`src/rtl/bus_share_pkg.sv`:
```
// Shared constants and types for the two-source bus share arbiter.
package bus_share_pkg;

   localparam int unsigned MAX_BURST_DEF = 4;
   localparam int unsigned CNT_W_DEF     = 4;
   localparam int unsigned DATA_W        = 4;

   localparam logic [1:0] ST_IDLE   = 2'b00;
   localparam logic [1:0] ST_GRANT0 = 2'b01;
   localparam logic [1:0] ST_GRANT1 = 2'b10;

   typedef enum logic [1:0] {
      S_IDLE   = ST_IDLE,
      S_GRANT0 = ST_GRANT0,
      S_GRANT1 = ST_GRANT1
   } state_t;

   // Grant state that owns source k.
   function automatic state_t grant_of(input logic k);
      return k ? S_GRANT1 : S_GRANT0;
   endfunction

endpackage

```
`src/rtl/four_bit_2x1_mux.sv`:
```
// Four-bit two-to-one multiplexer: Out follows In_1 when Select is high.
module four_bit_2x1_mux
   import bus_share_pkg::*;
(
   input  logic [DATA_W-1:0] In_1,
   input  logic [DATA_W-1:0] In_0,
   input  logic              Select,
   output logic [DATA_W-1:0] Out
);

   assign Out = Select ? In_1 : In_0;

endmodule

```
`src/rtl/bus_share_arbiter.sv`:
```
// Round-robin burst arbiter sharing one 4-bit channel between two sources
// by steering the select line of a 2:1 mux; valid/ready toward the consumer.
module bus_share_arbiter
   import bus_share_pkg::*;
#(
   parameter int unsigned MAX_BURST = MAX_BURST_DEF,
   parameter int unsigned CNT_W     = CNT_W_DEF
) (
   input  logic              Clk,
   input  logic              Rst_n,
   input  logic              Req_0,
   input  logic              Req_1,
   input  logic [DATA_W-1:0] In_0,
   input  logic [DATA_W-1:0] In_1,
   output logic              Ack_0,
   output logic              Ack_1,
   output logic [DATA_W-1:0] Out,
   output logic              Out_Valid,
   input  logic              Out_Ready,
   output logic              Select,
   output logic              Busy
);

   localparam logic [CNT_W-1:0] CNT_LAST = CNT_W'(MAX_BURST - 1);

   state_t           state, state_nx;
   logic             last_grant, last_nx;
   logic [CNT_W-1:0] cnt, cnt_nx;
   logic             k, cur_req, other_req, xfer, done;

   // Next-state, burst counter and handshake decode.
   always_comb begin
      state_nx  = state;
      last_nx   = last_grant;
      cnt_nx    = cnt;
      Out_Valid = 1'b0;
      Ack_0     = 1'b0;
      Ack_1     = 1'b0;
      k         = 1'b0;
      cur_req   = 1'b0;
      other_req = 1'b0;
      xfer      = 1'b0;
      done      = 1'b0;
      case (state)
         S_IDLE: begin
            cnt_nx = '0;
            if (Req_0 && Req_1) state_nx = grant_of(!last_grant);
            else if (Req_0)     state_nx = S_GRANT0;
            else if (Req_1)     state_nx = S_GRANT1;
         end
         S_GRANT0, S_GRANT1: begin
            k         = (state == S_GRANT1);
            cur_req   = k ? Req_1 : Req_0;
            other_req = k ? Req_0 : Req_1;
            Out_Valid = cur_req;
            xfer      = cur_req & Out_Ready;
            Ack_0     = xfer & ~k;
            Ack_1     = xfer & k;
            done      = xfer && (cnt == CNT_LAST);
            // Release on burst completion or source withdrawal.
            if (done || !cur_req) begin
               last_nx = k;
               cnt_nx  = '0;
               if (other_req)           state_nx = grant_of(!k);
               else if (done && cur_req) state_nx = grant_of(k);
               else                      state_nx = S_IDLE;
            end else if (xfer) begin
               cnt_nx = cnt + CNT_W'(1);
            end
         end
         default: begin
            state_nx = S_IDLE;
            cnt_nx   = '0;
         end
      endcase
   end

   // State register; Select and Busy are registered from the next state.
   always_ff @(posedge Clk or negedge Rst_n) begin
      if (!Rst_n) begin
         state      <= S_IDLE;
         last_grant <= 1'b1;
         cnt        <= '0;
         Select     <= 1'b0;
         Busy       <= 1'b0;
      end else begin
         state      <= state_nx;
         last_grant <= last_nx;
         cnt        <= cnt_nx;
         Busy       <= (state_nx != S_IDLE);
         if (state_nx != S_IDLE) Select <= (state_nx == S_GRANT1);
      end
   end

   four_bit_2x1_mux u_mux (
      .In_1   (In_1),
      .In_0   (In_0),
      .Select (Select),
      .Out    (Out)
   );

endmodule

```
`config.mk`:
```
export PLATFORM = asap7
export DESIGN_NAME = bus_share_arbiter
export DESIGN_NICKNAME = d
export VERILOG_FILES = /design/src/rtl/bus_share_pkg.sv /design/src/rtl/four_bit_2x1_mux.sv /design/src/rtl/bus_share_arbiter.sv
export SDC_FILE = /design/constraint.sdc
export NUM_CORES = 1
export LEC_CHECK = 0
export BUFFER_PORTS_ARGS = -buffer_cell BUFx2_ASAP7_75t_R
export CORE_UTILIZATION = 34
export CORNER = BC
export DETAILED_ROUTE_END_ITERATION = 8
export PLACE_DENSITY = 0.66
export SLEW_MARGIN = 20
export SYNTH_ARGS = -nofsm -noshare
export SYNTH_HDL_FRONTEND = slang
export SYNTH_SLANG_ARGS = --single-unit
```
`constraint.sdc`:
```
# times in ps, capacitances in fF
create_clock -name Clk -period 210 [get_ports Clk]
set_clock_uncertainty 20 [all_clocks]
set_input_delay 42 -clock Clk [delete_from_list [all_inputs] [get_ports Clk]]
set_output_delay 42 -clock Clk [all_outputs]
set_load 0.5 [all_outputs]
```
==> qor.yml, run 1 <==
placement:
  io_buffers: 21
  routabilityCongestion: 0.475
  placed_area_sq_um: 11.0
  detailed_place_hpwl_um: 127
  dp_cells: 125
timing:
  relSlewSlack_pct: 87.9
  hold_viol: 0
  min_period_ps: 204
  worstMarginPinSlew_ps: 38.9
  fmax_mhz: 4910
  rsz0062_at_grt: "false"
  finalSetupTns_ps: 0
  slew_viol_final: 0
  setup_viol: 0
  post-route-period-util_pct: 97.0
setup_path:
  crit_path_start_kind: "register"
  cp_top_family: "flip-flops"
  critPathMaxFanout: 4
  critical_path_cell_count: 4
  critPathSlowestCell: "DFFASRHQNx1"
  path_cells: "INVx1 -> AND2x2 -> AO21x2 -> BUFx2"
  critPathRequiredTime_ps: 148
  worst_ep_arrival_time_ps: 142
  path_class: "register to output port"
  path_buf_inv: 2
  reg2reg_depth: 6
  max_stage_delay_ps: 50
  crit_path_end_kind: "output port"
logic_synthesis:
  synth.distinct_cells: 20
  syn-cell-area_sq_um: 8.05
  yosysWarningCount: 1
  synth_seq_area_share_pct: 42.4
  ys.flop_type: "DFFASRHQNx1"
  synth-seq-cells: 9
  async_reset_ff_share_pct: 100
  synthCells: 61
  syn_area_per_cell_sq_um: 0.132
cts:
  max-clock-path-buffers: 2
  htree_levels: 1
  path_clk_slew_ps: 14
  clock-root-buffer: "BUFx2"
  clk_latency_ps: 28
  cts_tree: "done"
  cts_sinks: 9
  cts_made_buffers: 3
route:
  dr.pass1.iters: 1
  ant_nets: 0
  drc: 0
  post_drt_wl_per_cell_um: 1.16
  totalWireLength_um: 153
  via_per_inst: 5.16
  vias: 681
  drtIter0Drc: 0
run_status:
  outcome: "completed"
finish:
  multiInputGateArea_sq_um: 3.97
  layout_common_cells: "BUFx2, DFFASRHQNx1, TIEHIx1"
  seqCellArea_sq_um: 3.41
  layout.nets: 112
  fin_cells: 132
  synthToLayoutAreaGrowth_pct: 43.7
  layout_commonest_cell: "BUFx2"
  filler_cell_count: 133
  diodes: 0
  drive_gt1_share_pct: 50.0
  design_area_sq_um: 11.6
  finish.utilization_pct: 52.4
power_and_ir_drop:
  swShare_pct: 33.1
  p_int_uw: 129
  switchingPower_uw: 63.7
  p_clk_share_pct: 25.0
  p_leak_nw: 5.53
  ir_drop_v: 0.00350
  p_per_area_nw_per_um2: 16600
  p_seq_share_pct: 35.8
  comb_power_share_pct: 39.2
die:
  fp.dieH_um: 6.87
  dieWidth_um: 6.87
  dieArea_sq_um: 47.1
  start_util_pct: 36.5
  pin_count: 22
  core.rowCount: 17
  core_area_sq_um: 22.1
global_routing:
  grt_pass1_wl_um: 262
  grt.total_usage_pct: 4.24
  grt_overflow_total: 0
  grt_max_degree: 10
  grt_pass1_vias: 629
hold_path:
  hp-class: "input pin to asynchronous set/reset pin"
job:
  max_cap_violations: 0
cells in the mapped netlist (2+ instances only):
cell	instances	area [sq um]
AO21x1	9	0.787
DFFASRHQNx1	9	3.41
INVx1	9	0.394
AND2x2	8	0.700
AND3x1	5	0.437
OAI21x1	5	0.583
AND4x2	2	0.233
OR3x1	2	0.175
cells by family after synthesis:
| group | synth area share [%] |
|---|---|
| XOR/XNOR | 1.99 |
| other | 0.543 |
| buffers and inverters | 7.97 |
| AO/OA/AOI/OAI | 23.9 |
| flip-flops | 42.4 |
| AND/OR/NAND/NOR | 23.2 |
metal layers:
metal	vias to the layer above	global-route usage [%]	share of wire, %	routed length (um)
M7	-	0	0	0
M5	0	3.24	9.2	14
M4	21	1.11	3.3	5
M6	0	0	0	0
M2	363	8.76	37	56
M3	30	7.86	50	76
M1	267	-	-	-
repair_timing:
| action | in CTS | in global routing |
|---|---|---|
| setup buffers | 1 | 1 |
| gates resized for setup | 1 | 1 |
| hold buffers | 1 | 0 |
| cloned | 0 | 0 |
| pin swaps | 0 | 1 |
| setup endpoints to repair | 2 | 1 |
| endpoints found under the hold margin | 9 | 0 |
per-stage QoR:
step / power (mW) / worst slack, ps / hold slack, ps
floorplan: 0.117 / 22.4 / -3.79
global placement: 0.141 / 19.1 / 23.7
detailed placement: 0.142 / 16.5 / 23.7
CTS: 0.191 / 0.0290 / 3.49
global route: 0.200 / 1.01 / 4.44
finish: 0.192 / 6.21 / 2.99
cell type report:
type / instances / area share [%]
Multi-Input combinational cell: 39 / 34.3
Timing Repair Buffer: 27 / 17.7
Clock buffer: 4 / 2.52
Tie cell: 9 / 3.40
Tap cell: 34 / 8.58
Sequential cell: 9 / 29.5
Inverter: 10 / 4.04
power groups by stage:
stage,Clock [mW],Sequential (mW),Combinational (mW)
floorplan,0,0.0701,0.0468
global placement,0,0.0707,0.0708
detailed placement,0,0.0706,0.0712
CTS,0.0482,0.0690,0.0741
global route,0.0502,0.0700,0.0794
finish,0.0481,0.0689,0.0753
sequential cells by signal, indices dropped and copies added (netlist names):
| register | count |
|---|---|
| state | 2 |
| last_grant | 1 |
| Busy | 1 |
| cnt | 4 |
| Select | 1 |
path summary, 6_finish.rpt:
path / start / end / slack [ps]
worst max-delay path: state[0] / Out_Valid / 6
worst min-delay path: Rst_n / cnt[0] / 3
worst max register to register: cnt[0] / Busy / 14
worst min register to register: last_grant / last_grant / 24
max in group asynchronous: Rst_n / last_grant / 145
min in group Clk: Req_0 / state[1] / 14
Power figures use the tool's default switching activity.
==> run 2: changes to the inputs <==
SETUP_SLACK_MARGIN = 40.0   (was default)
==> run 2 against run 1 <==
  * Global-route usage increased by 0.43 points
  * Count of clock-buffer cells in the layout stayed put
  * Setup slack better by 3.9 ps
  * Core utilization increased by 3.2 points
  * Critical path depth unchanged
  * Register-to-register slack improved by 9 ps
  * Non-clock buffer count up 6
  * Total power up 6.1%
  * Combinational power grew 18%
  * First-iteration DRC count rose by 2
  * Hold slack worse by 0.29 ps
  * Largest cell class unchanged
  * Highest routed layer unchanged
==> qor.yml, run 2 (synthesis results as in run 1) <==
die:
  core.rowCount: 17
  pin_count: 22
  dieArea_sq_um: 47.1
  fp.dieH_um: 6.87
  core_area_sq_um: 22.1
  start_util_pct: 36.5
  dieWidth_um: 6.87
timing:
  finalSetupTns_ps: 0
  min_period_ps: 200
  relSlewSlack_pct: 88.6
  rsz0062_at_grt: "true"
  worstMarginPinSlew_ps: 36.3
  setup_viol: 0
  fmax_mhz: 5000
  slew_viol_final: 0
  hold_viol: 0
  layout_setup_ws_ps: 10.1
  post-route-period-util_pct: 95.2
finish:
  layout_commonest_cell: "BUFx3"
  drive_gt1_share_pct: 53.8
  diodes: 0
  synthToLayoutAreaGrowth_pct: 52.5
  largest_reg_flops: 4
  layout.nets: 118
  top_register: "cnt"
  layout_common_cells: "BUFx3, BUFx2, DFFASRHQNx1, TIEHIx1, AO21x1"
  fin_cells: 138
  largest_registers: "cnt x4, state x2"
  finish.utilization_pct: 55.7
power_and_ir_drop:
  finalPower_uw: 204
  p_leak_nw: 6.45
  ir_drop_v: 0.00478
  p_per_area_nw_per_um2: 16600
route:
  drc: 0
  wl_m4_um: 9
  totalWireLength_um: 163
  post_drt_wl_per_cell_um: 1.18
  dr.pass1.iters: 2
  wl_m2_um: 57
  vias: 697
  ant_nets: 0
  m3_length_um: 79
  via_per_inst: 5.05
  drtIter0Drc: 2
global_routing:
  grt_max_degree: 10
  grt_pass1_wl_um: 286
  grt.total_usage_pct: 4.68
  grt_pass1_vias: 670
  grt_overflow_total: 0
setup_path:
  ff2ff_setup_slack_ps: 23
  reg2reg_depth: 6
  path_class: "register to output port"
  crit_path_start_kind: "register"
  crit_path_end_kind: "output port"
  worstReg2RegStart: "cnt[1]"
  reg2reg_to: "Busy"
  worst_ep_arrival_time_ps: 138
  critPathMaxFanout: 2
  critPathRequiredTime_ps: 148
cts:
  htree_levels: 1
  max-clock-path-buffers: 2
  clk_latency_ps: 28
  path_clk_slew_ps: 13
  cts_sinks: 9
  cts_made_buffers: 3
  clock-root-buffer: "BUFx2"
  cts_tree: "done"
hold_path:
  hp-class: "input pin to asynchronous set/reset pin"
placement:
  dp_cells: 125
  routabilityCongestion: 0.473
  detailed_place_hpwl_um: 136
  place_ws_ps: 18.7
  io_buffers: 21
job:
  max_cap_violations: 0
run_status:
  outcome: "completed"
==> run 2: cell count changes in the layout (fill, tap and decap cells not counted) <==
cell / change
AND2x2: -1
AND2x4: +1
BUFx3: +14
BUFx2: -8
INVx2: +1
INVx1: -1
==> run 2: final cells by class <==
class / count / area [sq um]
timing repair buffer: 33 / 2.68
sequential: 9 / 3.41
clock buffer: 4 / 0.292
tap: 34 / 0.991
tie: 9 / 0.394
fill: 126 / 9.78
multi-input combinational: 39 / 4.02
inverter: 10 / 0.481
==> run 2: layer usage <==
layer / part of all wire (%) / global-route usage (%) / vias to the layer above
M7: 0 / 0 / -
M6: 0 / 0 / 0
M5: 10 / 3.94 / 0
M4: 5.5 / 1.11 / 23
M3: 48 / 8.58 / 42
M2: 35 / 9.49 / 353
M1: - / - / 279
==> run 2: stage by stage <==
step                      hold slack (ps)  instance area [sq um]
final                                2.70                   12.3
after global routing                 2.24                   12.3
after CTS                            2.73                   12.1
after detailed placement             23.9                   11.0
after global placement               23.7                   11.0
after floorplan                     -3.79                   8.40
==> run 2: power by group <==
part / leakage, nW / internal [mW] / switching [mW]
Clock: 0.174 / 0.0252 / 0.0221
Sequential: 0.996 / 0.0594 / 0.00897
Combinational: 5.28 / 0.0537 / 0.0348
==> run 2: worst max-delay path by stage <==
stage                     startpoint        end  slack [ps]
after floorplan               cnt[0]       Busy          23
after global placement        cnt[0]       Busy          21
after detailed placement      cnt[0]       Busy          19
after CTS                   state[0]  Out_Valid           8
after global routing        state[0]  Out_Valid           5
final                       state[0]  Out_Valid          10
==> run 2: timing repair <==
item | CTS | global route
resized for setup | 12 | 0
setup endpoints to repair | 11 | 11
endpoints found under the hold margin | 9 | 0
hold buffers | 1 | 0
pin swaps | 7 | 1
setup buffers | 6 | 2
==> run 2: critical path, stage by stage (launching register included) <==
cell and delay, ps:
DFFASRHQNx1 46, BUFx3 18, AND3x1 14, AO21x2 19, BUFx3 12
==> run 3: changes to the inputs <==
clock period = 230 ps   (was 210 ps; I/O delays follow)
==> run 3 against run 2 <==
  * Sequential power fell by 8.8%
  * Critical path depth did not move
  * Count of clock-buffer cells in the layout did not move
  * Highest routed layer unchanged
==> qor.yml, run 3 (synthesis results as in run 1) <==
power_and_ir_drop:
  finalPower_uw: 183
  p_clk_share_pct: 24.0
  switchingPower_uw: 59.9
  ir_drop_v: 0.00403
  comb_power_share_pct: 41.8
  p_per_area_nw_per_um2: 15300
  swShare_pct: 32.8
  p_int_uw: 123
  p_seq_share_pct: 34.1
  p_leak_nw: 5.98
finish:
  layout_commonest_cell: "BUFx2"
  diodes: 0
  synthToLayoutAreaGrowth_pct: 48.2
  layout.nets: 114
  layout_common_cells: "BUFx2, BUFx3, DFFASRHQNx1, TIEHIx1, AO21x1"
  largest_registers: "cnt x4, state x2"
  drive_gt1_share_pct: 53.0
  top_register: "cnt"
  largest_reg_flops: 4
setup_path:
  path_buf_inv: 2
  critPathMaxFanout: 2
  reg2reg_to: "Busy"
  critPathRequiredTime_ps: 164
  max_stage_delay_ps: 46
  worst_ep_arrival_time_ps: 139
  cpMostUsedCell: "BUFx3"
  path_cells: "BUFx3 -> AND3x1 -> AO21x2 -> BUFx3"
  reg2reg_depth: 6
  crit_path_end_kind: "output port"
  worstReg2RegStart: "cnt[1]"
  cp_top_family: "flip-flops"
  ff2ff_setup_slack_ps: 40
  critPathSlowestCell: "DFFASRHQNx1"
  path_class: "register to output port"
  crit_path_start_kind: "register"
route:
  dr.pass1.iters: 2
  via_per_inst: 5.11
  drtIter0Drc: 23
  vias: 685
  drc: 0
  totalWireLength_um: 158
  ant_nets: 0
  post_drt_wl_per_cell_um: 1.18
placement:
  io_buffers: 21
  place_ws_ps: 34.0
  detailed_place_hpwl_um: 123
  routabilityCongestion: 0.483
cts:
  htree_levels: 1
  max-clock-path-buffers: 2
  clk_latency_ps: 29
  path_clk_slew_ps: 14
  cts_sinks: 9
  cts_made_buffers: 3
  clock-root-buffer: "BUFx2"
  cts_tree: "done"
die:
  start_util_pct: 36.5
  pin_count: 22
  dieWidth_um: 6.87
  core.rowCount: 17
  dieArea_sq_um: 47.1
  core_area_sq_um: 22.1
  fp.dieH_um: 6.87
global_routing:
  grt.total_usage_pct: 4.45
  grt_pass1_vias: 670
  grt_overflow_total: 0
  grt_max_degree: 10
  grt_pass1_wl_um: 270
timing:
  hold_viol: 0
  whs_ps: 6.35
  min_period_ps: 205
  setup_viol: 0
  rsz0062_at_grt: "true"
  relSlewSlack_pct: 88.4
  fmax_mhz: 4870
  finalSetupTns_ps: 0
  slew_viol_final: 0
  layout_setup_ws_ps: 24.5
  worstMarginPinSlew_ps: 37.0
  post-route-period-util_pct: 89.3
hold_path:
  hp-class: "input pin to asynchronous set/reset pin"
job:
  max_cap_violations: 0
run_status:
  outcome: "completed"
## run 3: worst max-delay path by stage
stage / endpoint / cells after the start / startpoint / slack [ps]
after floorplan: Busy / 6 / cnt[0] / 42
after global placement: Out_Valid / 4 / state[1] / 34
after detailed placement: Out_Valid / 4 / state[1] / 34
after CTS: Out_Valid / 4 / state[0] / 24
after global routing: Out_Valid / 4 / state[0] / 20
final: Out_Valid / 4 / state[0] / 25
## run 3: metal layers
metal,routed length (um),track usage [%],vias up,share of wire [%]
M7,0,0,-,0
M3,80,8.38,41,51
M2,54,8.03,350,34
M6,0,0,0,0
M4,9,2.40,23,5.7
M1,-,-,271,-
M5,15,3.24,0,9.5
## run 3: repair_timing
item | CTS | global route
resized for setup | 12 | 0
setup endpoints to repair | 9 | 9
gates cloned | 0 | 0
endpoints found under the hold margin | 9 | 0
pin swaps | 6 | 5
setup buffers | 4 | 2
hold buffers | 1 | 0
## run 3: stage by stage
stage,std cells,cell area (sq um),util (%)
after floorplan,69,8.40,-
after global placement,123,10.8,49.0
after detailed placement,123,10.8,49.0
after CTS,132,11.8,53.3
after global routing,134,11.9,54.1
final,134,11.9,54.1
## run 3: cell type report
class | instances | area (sq um)
repair buffers | 29 | 2.32
fillers | 127 | 10.1
flip-flops and latches | 9 | 3.41
tie cells | 9 | 0.394
inverters | 10 | 0.496
multi-input cells | 39 | 4.02
clock buffers | 4 | 0.292
well taps | 34 | 0.991
## run 3: power groups by stage
stage	clock network (mW)	registers [mW]	logic, mW
final	0.0439	0.0623	0.0764
after global routing	0.0473	0.0630	0.0804
after CTS	0.0449	0.0624	0.0756
after detailed placement	0	0.0639	0.0642
after global placement	0	0.0640	0.0641
after floorplan	0	0.0640	0.0427
